## src/rtl/mat_mult_engine.sv

```systemverilog
// Purpose: pipelined N x N matrix multiplier, C = A*B, unsigned or two's-complement elements.
// Latency: K+1 edges from accepted start to done (K = N*N/LANES issue groups plus one drain cycle).
// Backpressure: none; start is ignored while busy and the result holds with done until the next start.
module mat_mult_engine #(
  parameter  int W     = 2,
  parameter  int N     = 4,
  parameter  int LANES = 2,
  localparam int OW    = 2 * W + $clog2(N)
) (
  input  logic                clk,
  input  logic                rst,
  input  logic                start,
  input  logic                sgn,
  input  logic [N*N*W-1:0]    mat_A,
  input  logic [N*N*W-1:0]    mat_B,
  output logic                busy,
  output logic                done,
  output logic [N*N*OW-1:0]   mat_out
);

  localparam int K  = N * N / LANES;
  localparam int GW = (K > 1) ? $clog2(K) : 1;
  localparam int PW = 2 * W;

  typedef enum logic [1:0] {
    S_IDLE  = 2'd0,
    S_RUN   = 2'd1,
    S_DRAIN = 2'd2,
    S_DONE  = 2'd3
  } state_t;

  state_t            state_q, state_d;
  logic              accept;

  // Operands captured at acceptance; later input changes cannot disturb a running operation.
  logic [N*N*W-1:0]  a_q, b_q;
  logic              sgn_q;

  // Issue counter and product pipeline stage (products plus the group they belong to).
  logic [GW-1:0]     g_q;
  logic [GW-1:0]     prod_g;
  logic              prod_vld;
  logic [PW-1:0]     prod_q [LANES][N];
  logic [PW-1:0]     prod_d [LANES][N];

  // Lane sums and the result matrix.
  logic [OW-1:0]     sum_d [LANES];
  logic [N*N*OW-1:0] mat_q;

  // Row/column of the group being issued and element index of the group being written.
  int                iss_row, iss_col, wr_base;

  assign iss_row = (int'(g_q) * LANES) / N;
  assign iss_col = (int'(g_q) * LANES) % N;
  assign wr_base = int'(prod_g) * LANES;
  assign mat_out = mat_q;

  // One W x W multiply; operands widened by one bit so unsigned and signed share a signed multiplier.
  function automatic logic [PW-1:0] mul_el(input logic [W-1:0] a, input logic [W-1:0] b, input logic s);
    logic signed [W:0]    ax;
    logic signed [W:0]    bx;
    logic signed [PW+1:0] p;
    ax = signed'({s & a[W-1], a});
    bx = signed'({s & b[W-1], b});
    p  = ax * bx;
    return p[PW-1:0];
  endfunction

  // Widen a 2W-bit product to OW bits, sign- or zero-extending according to the mode.
  function automatic logic [OW-1:0] ext_prod(input logic [PW-1:0] p, input logic s);
    logic signed [PW:0] t;
    t = signed'({s & p[PW-1], p});
    return OW'(t);
  endfunction

  // State register; reset forces IDLE immediately.
  always_ff @(posedge clk or posedge rst) begin
    if (rst) state_q <= S_IDLE;
    else     state_q <= state_d;
  end

  // Next-state logic, start acceptance and status outputs.
  always_comb begin
    state_d = state_q;
    accept  = 1'b0;
    busy    = 1'b0;
    done    = 1'b0;
    case (state_q)
      S_IDLE: begin
        if (start) begin
          accept  = 1'b1;
          state_d = S_RUN;
        end
      end
      S_RUN: begin
        busy = 1'b1;
        if (g_q == GW'(K - 1)) state_d = S_DRAIN;
      end
      S_DRAIN: begin
        busy    = 1'b1;
        state_d = S_DONE;
      end
      S_DONE: begin
        done = 1'b1;
        if (start) begin
          accept  = 1'b1;
          state_d = S_RUN;
        end
      end
      default: state_d = S_IDLE;
    endcase
  end

  // Operand capture on an accepted start.
  always_ff @(posedge clk or posedge rst) begin
    if (rst) begin
      a_q   <= '0;
      b_q   <= '0;
      sgn_q <= 1'b0;
    end else if (accept) begin
      a_q   <= mat_A;
      b_q   <= mat_B;
      sgn_q <= sgn;
    end
  end

  // N*LANES multipliers: every lane shares row A[r][*] and takes its own column of B.
  always_comb begin
    for (int l = 0; l < LANES; l++) begin
      for (int k = 0; k < N; k++) begin
        prod_d[l][k] = mul_el(a_q[(N*N-1-(iss_row*N+k))*W +: W],
                              b_q[(N*N-1-(k*N+iss_col+l))*W +: W],
                              sgn_q);
      end
    end
  end

  // Issue counter and product register; a new start clears the pipeline so no stale group is written.
  always_ff @(posedge clk or posedge rst) begin
    if (rst) begin
      g_q      <= '0;
      prod_g   <= '0;
      prod_vld <= 1'b0;
      for (int l = 0; l < LANES; l++)
        for (int k = 0; k < N; k++)
          prod_q[l][k] <= '0;
    end else if (accept) begin
      g_q      <= '0;
      prod_g   <= '0;
      prod_vld <= 1'b0;
      for (int l = 0; l < LANES; l++)
        for (int k = 0; k < N; k++)
          prod_q[l][k] <= '0;
    end else begin
      prod_vld <= (state_q == S_RUN);
      if (state_q == S_RUN) begin
        prod_q <= prod_d;
        prod_g <= g_q;
        g_q    <= (g_q == GW'(K - 1)) ? '0 : g_q + 1'b1;
      end
    end
  end

  // Adder tree: sum the N registered products of each lane in the operation's signedness.
  always_comb begin
    for (int l = 0; l < LANES; l++) begin
      sum_d[l] = '0;
      for (int k = 0; k < N; k++)
        sum_d[l] = sum_d[l] + ext_prod(prod_q[l][k], sgn_q);
    end
  end

  // Result matrix: cleared on start, otherwise one group of LANES slots written per valid product set.
  always_ff @(posedge clk or posedge rst) begin
    if (rst) begin
      mat_q <= '0;
    end else if (accept) begin
      mat_q <= '0;
    end else if (prod_vld) begin
      for (int l = 0; l < LANES; l++)
        mat_q[(N*N-1-(wr_base+l))*OW +: OW] <= sum_d[l];
    end
  end

endmodule

```

## config.mk

```make
export PLATFORM = asap7
export DESIGN_NAME = mat_mult_engine
export DESIGN_NICKNAME = d
export VERILOG_FILES = /design/src/rtl/mat_mult_engine.sv
export SDC_FILE = /design/constraint.sdc
export NUM_CORES = 1
export LEC_CHECK = 0
export BUFFER_PORTS_ARGS = -buffer_cell BUFx2_ASAP7_75t_R
export CAP_MARGIN = 20
export CORE_MARGIN = 3
export CORE_UTILIZATION = 35
export CORNER = BC
export DETAILED_ROUTE_END_ITERATION = 6
export GPL_ROUTABILITY_DRIVEN = 0
export PLACE_DENSITY_LB_ADDON = 0.12
export REMOVE_ABC_BUFFERS = 1
export SLEW_MARGIN = 20
export SYNTH_ARGS = -nofsm -noshare
export SYNTH_HDL_FRONTEND = slang
export SYNTH_SLANG_ARGS = --single-unit
export TNS_END_PERCENT = 100
```

## constraint.sdc

```tcl
# times in ps, capacitances in fF
create_clock -name clk -period 470 [get_ports clk]
set_clock_uncertainty 15 [all_clocks]
set_input_delay 47 -clock clk [delete_from_list [all_inputs] [get_ports clk]]
set_output_delay 47 -clock clk [all_outputs]
set_load 2 [all_outputs]
```

==> impl_metrics.env, run 1 <==
export IMPL_setup_worst_path_end_class="flop"
export IMPL_fin_crit_ps=361
export IMPL_synth_ff_type="DFFASRHQNx1"
export IMPL_avgSynthCellArea_um2=0.149
export IMPL_synth_area_top_cells="DFFASRHQNx1 (49%), OAI22x1 (9.1%), OA21x2 (5.9%), INVx1 (5.4%), NAND2x1 (4.6%)"
export IMPL_maxCapViolCount=0
export IMPL_antennaDiodeCount=0
export IMPL_cp_common_cell="FAx1"
export IMPL_wire_per_inst_um=2.34
export IMPL_status="complete, no violations"
export IMPL_grt_overflow=0
export IMPL_via_per_inst=6.48
export IMPL_async_flop_share_pct=100
export IMPL_syn_inst=1038
export IMPL_rsz0062_at_grt="false"
export IMPL_cp_top_family="adder cells"
export IMPL_hold_end="a_q[16]$_DFFE_PP0P_"
export IMPL_min_from="mat_A[16]"
export IMPL_cts_tree="done"
export IMPL_rows=77
export IMPL_placed_area_um2=176
export IMPL_hold_path_class="input pin to flop"
export IMPL_final_hold_viol_count=0
export IMPL_yosysSeqAreaShare_pct=49.4
export IMPL_grt_pass1_wl_mm=6.21
export IMPL_worstSetupStartpointType="flop"
export IMPL_routed_wl_mm=4.09
export IMPL_synth_adder_area_share_pct=2.97
export IMPL_dp_hpwl_mm=2.99
export IMPL_synth_compound_area_share_pct=23.3
export IMPL_drive_above_1_share_pct=38.9
export IMPL_hold_slack_ps=5.90
export IMPL_cts_sinks=202
export IMPL_synth_distinct_cells=39
export IMPL_most_common_layout_cells="BUFx2 (371), DFFASRHQNx1 (202), TIEHIx1 (202)"
export IMPL_worst_endpoint_arrival_ps=403
export IMPL_route_m3_wl_mm=1.94
export IMPL_r2r_setup_slack_ps=109
export IMPL_path_clk_slew_ps=12
export IMPL_finalNetCount=1667
export IMPL_slowest_stage="DFFASRHQNx1"
export IMPL_synth_top_area_share_pct=49.4
export IMPL_crit_buf_inv=3
export IMPL_tightest_slew_ps=185
export IMPL_synthXorXnorAreaFrac_pct=2.21
export IMPL_insertion_delay_ps=74
export IMPL_via_count=11300
export IMPL_finalMaxSlewViolations=0
export IMPL_setup_violations=0
export IMPL_rr_worst_depth=12
export IMPL_required_ps=512
export IMPL_die_area_um2=731
export IMPL_synth_area_um2=155
export IMPL_start_util_pct=35.5
export IMPL_synth_comb_area_leader="compound AO/OA/AOI/OAI gates"
export IMPL_die_y_um=27.0
export IMPL_htree_num_levels=1
export IMPL_grt_max_degree=68
export IMPL_setup_tns_ps=0
export IMPL_drcViolationCount=0
export IMPL_crit_fanout=4
export IMPL_fin_crit_sh_pct=76.9
export IMPL_hold_depth=6
export IMPL_final_common_cell="BUFx2"
export IMPL_cp_cell_sequence="INVx1 > FAx1 > INVx1 > FAx1 > OR3x1 > INVx1 > FAx1 > FAx1 > XOR2x2 > XNOR2x2 > OR3x1 > OAI22x1"
export IMPL_path_class="flop to flop"
export IMPL_syn2layout_area_growth_pct=27.0
export IMPL_grt_pass1_vias=10700
export IMPL_slew_headroom_pct=42.1
export IMPL_coreArea_um2=437
export IMPL_synthSimpleGateAreaFrac_pct=12.7
export IMPL_die_x_um=27.0
export IMPL_slowest_delay_ps=39
export IMPL_grt_total_usage_pct=6.62
export IMPL_fmax_mhz=2770
export IMPL_synth_top_area_cell="DFFASRHQNx1"
export IMPL_cts_buffers=25
export IMPL_pin_count=166
export IMPL_r2r_end="mat_out[28]$_DFFE_PP0P_"
export IMPL_ant_nets=0
export IMPL_fin_area_um2=197
export IMPL_cts_buffer_depth=3
export IMPL_routed_wl_m4_um=367
export IMPL_synth_seq_cells=202
export IMPL_clock_root_buffer="BUFx4"
export IMPL_rr_startpoint="prod_q[1]$_DFFE_PP0P_"
export IMPL_final_util_pct=45.0
export IMPL_wl_m2_mm=1.61
export IMPL_port_buffers=165
export IMPL_drt_iter0_drc=247
export IMPL_yosysWarnings=1
export IMPL_cts_resized=0
export IMPL_drt_first_pass_iters=4
==> metal layers <==
metal / track usage, % / vias up / part of all wire, %
M4: 2.52 / 111 / 9.0
M2: 14.9 / 6463 / 39
M1: - / 4261 / -
M6: 0 / 0 / 0
M5: 1.66 / 0 / 4.1
M3: 13.2 / 494 / 48
M7: 0 / - / 0
==> synth_stat cells, types with 11 or more instances <==
cell and n:
OR3x1 13, AND2x2 33, OAI22x1 97, AO32x1 16, DFFASRHQNx1 202, OR2x2 22
BUFx2 46, NAND2x1 82, AOI21x1 11, OA211x2 17, OA21x2 89, NOR2x1 17
FAx1 20, AND3x1 31, BUFx3 12, AO21x1 61, INVx1 191
==> layout make-up <==
type                    instances  area, um2
repair buffers                380       28.1
flip-flops and latches        202       76.6
clock buffers                  39       6.07
tie cells                     202       8.84
clock inverters                 2      0.146
inverters                     193       8.51
multi-input cells             575       63.9
well taps                     154       4.49
fillers                      2350        240
==> cells by family (layout without fill, tap and decap cells) <==
family | after synthesis | after routing
DFF | 202 | 202
AOI/OAI and AO/OA | 310 | 310
adders and majority gates | 24 | 24
other | 1 | 202
xor gates and xnor gates | 21 | 21
buffers and inverters | 260 | 614
and+or+nand+nor | 220 | 220
==> tightest hold or removal path, cell delays in order <==
cell,delay [ps]
BUFx2,11
BUFx2,12
BUFx2,12
NOR2x1,6
BUFx2,12
AOI21x1,5
==> through the flow <==
| stage | cells | setup WS [ps] |
|---|---|---|
| floorplan | 1172 | -177 |
| global placement | 1507 | 113 |
| detailed placement | 1507 | 110 |
| CTS | 1746 | 107 |
| global route | 1747 | 91.1 |
| finish | 1747 | 109 |
==> what timing repair did <==
item                      4_1_cts  5_1_grt
setup buffers                   0        0
hold endpoints to repair      114        5
hold buffers                  198        1
==> registers in the layout (all words and copies together) (netlist names) <==
signal,cells
mat_out,96
a_q,32
b_q,32
prod_q,32
g_q,3
prod_g,3
state_q,2
prod_vld,1
sgn_q,1
==> worst max path at each step <==
stage / slack [ps] / depth (start not counted) / end / startpoint
after floorplan: -177 / 4 / mat_out[0]$_DFFE_PP0P_ / state_q[1]$_DFFE_PP0P_
after global placement: 113 / 12 / mat_out[28]$_DFFE_PP0P_ / prod_q[5]$_DFFE_PP0P_
after detailed placement: 110 / 12 / mat_out[28]$_DFFE_PP0P_ / prod_q[5]$_DFFE_PP0P_
after CTS: 107 / 12 / mat_out[76]$_DFFE_PP0P_ / prod_q[5]$_DFFE_PP0P_
after global routing: 91 / 12 / mat_out[28]$_DFFE_PP0P_ / prod_q[5]$_DFFE_PP0P_
final: 109 / 12 / mat_out[28]$_DFFE_PP0P_ / prod_q[1]$_DFFE_PP0P_
Power of run 1 is not shown: default switching activity piles up to over one toggle a cycle in this logic, so the estimate is an artifact.
==> inputs of run 2 (changes only) <==
--- a/config.mk
+++ b/config.mk
@@ -5,6 +5,7 @@
 export SDC_FILE = /design/constraint.sdc
 export NUM_CORES = 1
 export LEC_CHECK = 0
+export ABC_AREA = 1
 export BUFFER_PORTS_ARGS = -buffer_cell BUFx2_ASAP7_75t_R
 export CAP_MARGIN = 20
 export CORE_MARGIN = 3
==> constraint.sdc (replaced) <==
# times in ps, capacitances in fF
create_clock -name clk -period 330 [get_ports clk]
set_clock_uncertainty 15 [all_clocks]
set_input_delay 33 -clock clk [delete_from_list [all_inputs] [get_ports clk]]
set_output_delay 33 -clock clk [all_outputs]
set_load 2 [all_outputs]
==> run 2 against run 1 <==
Net effect: the run now ends with setup timing unresolved; register-to-register slack got worse by 110 ps; largest cell class unchanged; utilization increased by 0.62 points; clock-buffer cell count decreased by 22; wire length increased by 6.5%; maximum frequency increased by 8.5%; setup slack got worse by 110 ps; die area increased by 6.1%; worst hold slack got worse by 2.0 ps; non-clock buffer count increased by 65; critical path depth increased by 1; design area increased by 9.4%.
==> impl_metrics.env, run 2 <==
export IMPL_status="complete, but fails checks"
export IMPL_violations="setup timing"
export IMPL_required_ps=361
export IMPL_path_clk_slew_ps=14
export IMPL_clock_root_buffer="BUFx8"
export IMPL_ant_nets=0
export IMPL_cp_top_family="adder cells"
export IMPL_grt_max_degree=63
export IMPL_path_class="flop to flop"
export IMPL_most_common_layout_cells="BUFx2 (395), INVx1 (228), DFFASRHQNx1 (202), TIEHIx1 (202), NAND2x1 (112)"
export IMPL_fin_crit_sh_pct=101
export IMPL_tightest_slew_ps=185
export IMPL_drive_above_1_share_pct=32.7
export IMPL_syn_inst=1172
export IMPL_rsz0062_at_grt="true"
export IMPL_routed_wl_mm=4.36
export IMPL_coreArea_um2=471
export IMPL_p_leak_nw=104
export IMPL_syn2layout_area_growth_pct=28.7
export IMPL_synth_area_um2=167
export IMPL_slowest_delay_ps=43
export IMPL_cts_buffers=13
export IMPL_rows=80
export IMPL_hold_slack_ps=3.92
export IMPL_pin_count=166
export IMPL_synth_ff_type="DFFASRHQNx1"
export IMPL_grtUsagem3_pct=13.3
export IMPL_grt_pass1_wl_mm=6.62
export IMPL_drcViolationCount=0
export IMPL_setup_worst_path_end_class="flop"
export IMPL_wire_per_inst_um=2.23
export IMPL_synth_top_area_cell="DFFASRHQNx1"
export IMPL_final_hold_viol_count=0
export IMPL_fmax_mhz=3000
export IMPL_slew_headroom_pct=42.2
export IMPL_use_m2_pct=15.5
export IMPL_drt_first_pass_iters=2
export IMPL_avgSynthCellArea_um2=0.143
export IMPL_finalNetCount=1879
export IMPL_crit_fanout=4
export IMPL_power_density_nw_per_um2=27200
export IMPL_setup_violations=8
export IMPL_synth_distinct_cells=40
export IMPL_route_m3_wl_mm=2.05
export IMPL_drt_iter0_drc=276
export IMPL_async_flop_share_pct=100
export IMPL_synth_seq_cells=202
export IMPL_multi_input_area_um2=75.2
export IMPL_crit_buf_inv=5
export IMPL_fin_cells=1957
export IMPL_grt_total_usage_pct=6.68
export IMPL_htree_num_levels=1
export IMPL_cp_common_cell="FAx1"
export IMPL_die_area_um2=776
export IMPL_worst_endpoint_arrival_ps=364
export IMPL_largest_register_ffs=96
export IMPL_ys_top_cells_by_count="INVx1 (236), DFFASRHQNx1 (202), NAND2x1 (112), NOR2x1 (96), AO21x1 (73)"
export IMPL_grt_pass1_vias=11500
export IMPL_dp_cells=1697
export IMPL_die_x_um=27.9
export IMPL_yosysSeqAreaShare_pct=45.8
export IMPL_globalRoutem4Util_pct=2.42
export IMPL_synth_most_common_cell="INVx1"
export IMPL_via_per_inst=6.41
export IMPL_max_vdd_ir_drop_uv=8890
export IMPL_antennaDiodeCount=0
export IMPL_finalMaxSlewViolations=0
export IMPL_grt_overflow=0
export IMPL_power_mw=5.85
export IMPL_cts_buffer_depth=3
export IMPL_die_y_um=27.9
export IMPL_fin_crit_ps=333
export IMPL_cts_sinks=202
export IMPL_cts_tree="done"
export IMPL_final_common_cell="BUFx2"
export IMPL_synth_top_area_share_pct=45.8
export IMPL_wl_m2_mm=1.76
export IMPL_start_util_pct=35.5
export IMPL_hold_path_class="input pin to flop"
export IMPL_yosysWarnings=1
export IMPL_synth_area_top_cells="DFFASRHQNx1 (46%), INVx1 (6.2%), NAND2x1 (5.9%), NOR2x1 (5.0%), OAI21x1 (4.8%)"
export IMPL_fin_ws_ps=-3.08
export IMPL_r2r_setup_slack_ps=-3
export IMPL_fillCellCount=2547
export IMPL_setup_tns_ps=-16.6
export IMPL_insertion_delay_ps=65
export IMPL_via_count=12600
export IMPL_routed_wl_m4_um=420
export IMPL_busiest_layer="M2"
export IMPL_cp_cell_sequence="INVx2 > FAx1 > INVx1 > FAx1 > INVx1 > AND2x2 > FAx1 > BUFx3 > FAx1 > XOR2x2 > AOI22x1 > BUFx6f > OAI22x1"
export IMPL_port_buffers=165
export IMPL_register_area_um2=76.6
export IMPL_slowest_stage="DFFASRHQNx1"
export IMPL_worstSetupStartpointType="flop"
export IMPL_maxCapViolCount=0
export IMPL_dp_hpwl_mm=3.27
[run 2: worst min-delay path: stages]
cell    delay (ps)
BUFx2           10
BUFx2           13
BUFx2           13
AND3x1          12
AO21x1          13
[run 2: what timing repair did]
action / in CTS / in global routing
setup buffers: 5 / 5
endpoints found under the hold margin: 96 / 0
setup endpoints to repair: 39 / 57
gates resized for setup: 8 / 3
hold buffers: 229 / 0
pin swaps: 15 / 14
[run 2: where the power goes]
| part | total, mW | switching (mW) | internal [mW] | leakage [nW] |
|---|---|---|---|---|
| logic | 3.69 | 2.21 | 1.48 | 78.3 |
| registers | 1.42 | 0.218 | 1.21 | 21.5 |
| clock network | 0.734 | 0.349 | 0.385 | 4.70 |
[run 2: final cells by class]
class,count,share of cell area (%)
repair buffers,445,15.6
flip-flops and latches,202,35.6
well taps,160,2.17
clock buffers,17,2.07
clock inverters,4,0.190
tie cells,202,4.11
inverters,251,5.33
multi-input cells,676,35.0
[run 2: worst paths after layout]
kind,start,to,depth (start not counted)
setup reg to reg,prod_q[1]$_DFFE_PP0P_,mat_out[16]$_DFFE_PP0P_,13
max in group asynchronous,rst,prod_q[24]$_DFFE_PP0P_,5
min in group asynchronous,rst,mat_out[49]$_DFFE_PP0P_,5
setup / recovery,prod_q[1]$_DFFE_PP0P_,mat_out[16]$_DFFE_PP0P_,13
hold / removal,sgn,sgn_q$_DFFE_PP0P_,5
hold reg to reg,mat_out[12]$_DFFE_PP0P_,mat_out[12]$_DFFE_PP0P_,1
[run 2: logic make-up after synthesis]
group / share of synthesized area [%]
buffers and inverters: 9.19
DFF: 45.8
other: 0.0262
and+or+nand+nor: 18.6
adders and majority gates: 2.91
AOI/OAI and AO/OA: 21.1
xor gates and xnor gates: 2.30
[run 2: through the flow]
step / utilization (%) / instance area (um2) / setup slack, ps
2_1_floorplan: - / 172 / -132
3_3_place_gp: 40.9 / 193 / -2.92
3_5_place_dp: 40.9 / 193 / -6.28
4_1_cts: 45.6 / 215 / -8.73
5_1_grt: 45.7 / 215 / -17.2
6_report: 45.7 / 215 / -3.08
[run 2: routing by layer]
metal | vias to the layer above | share of wire, %
M6 | 0 | 0
M5 | 0 | 3.1
M1 | 4754 | -
M2 | 7168 | 40
M3 | 546 | 47
M7 | - | 0
M4 | 83 | 9.6
Power figures use the tool's default switching activity.
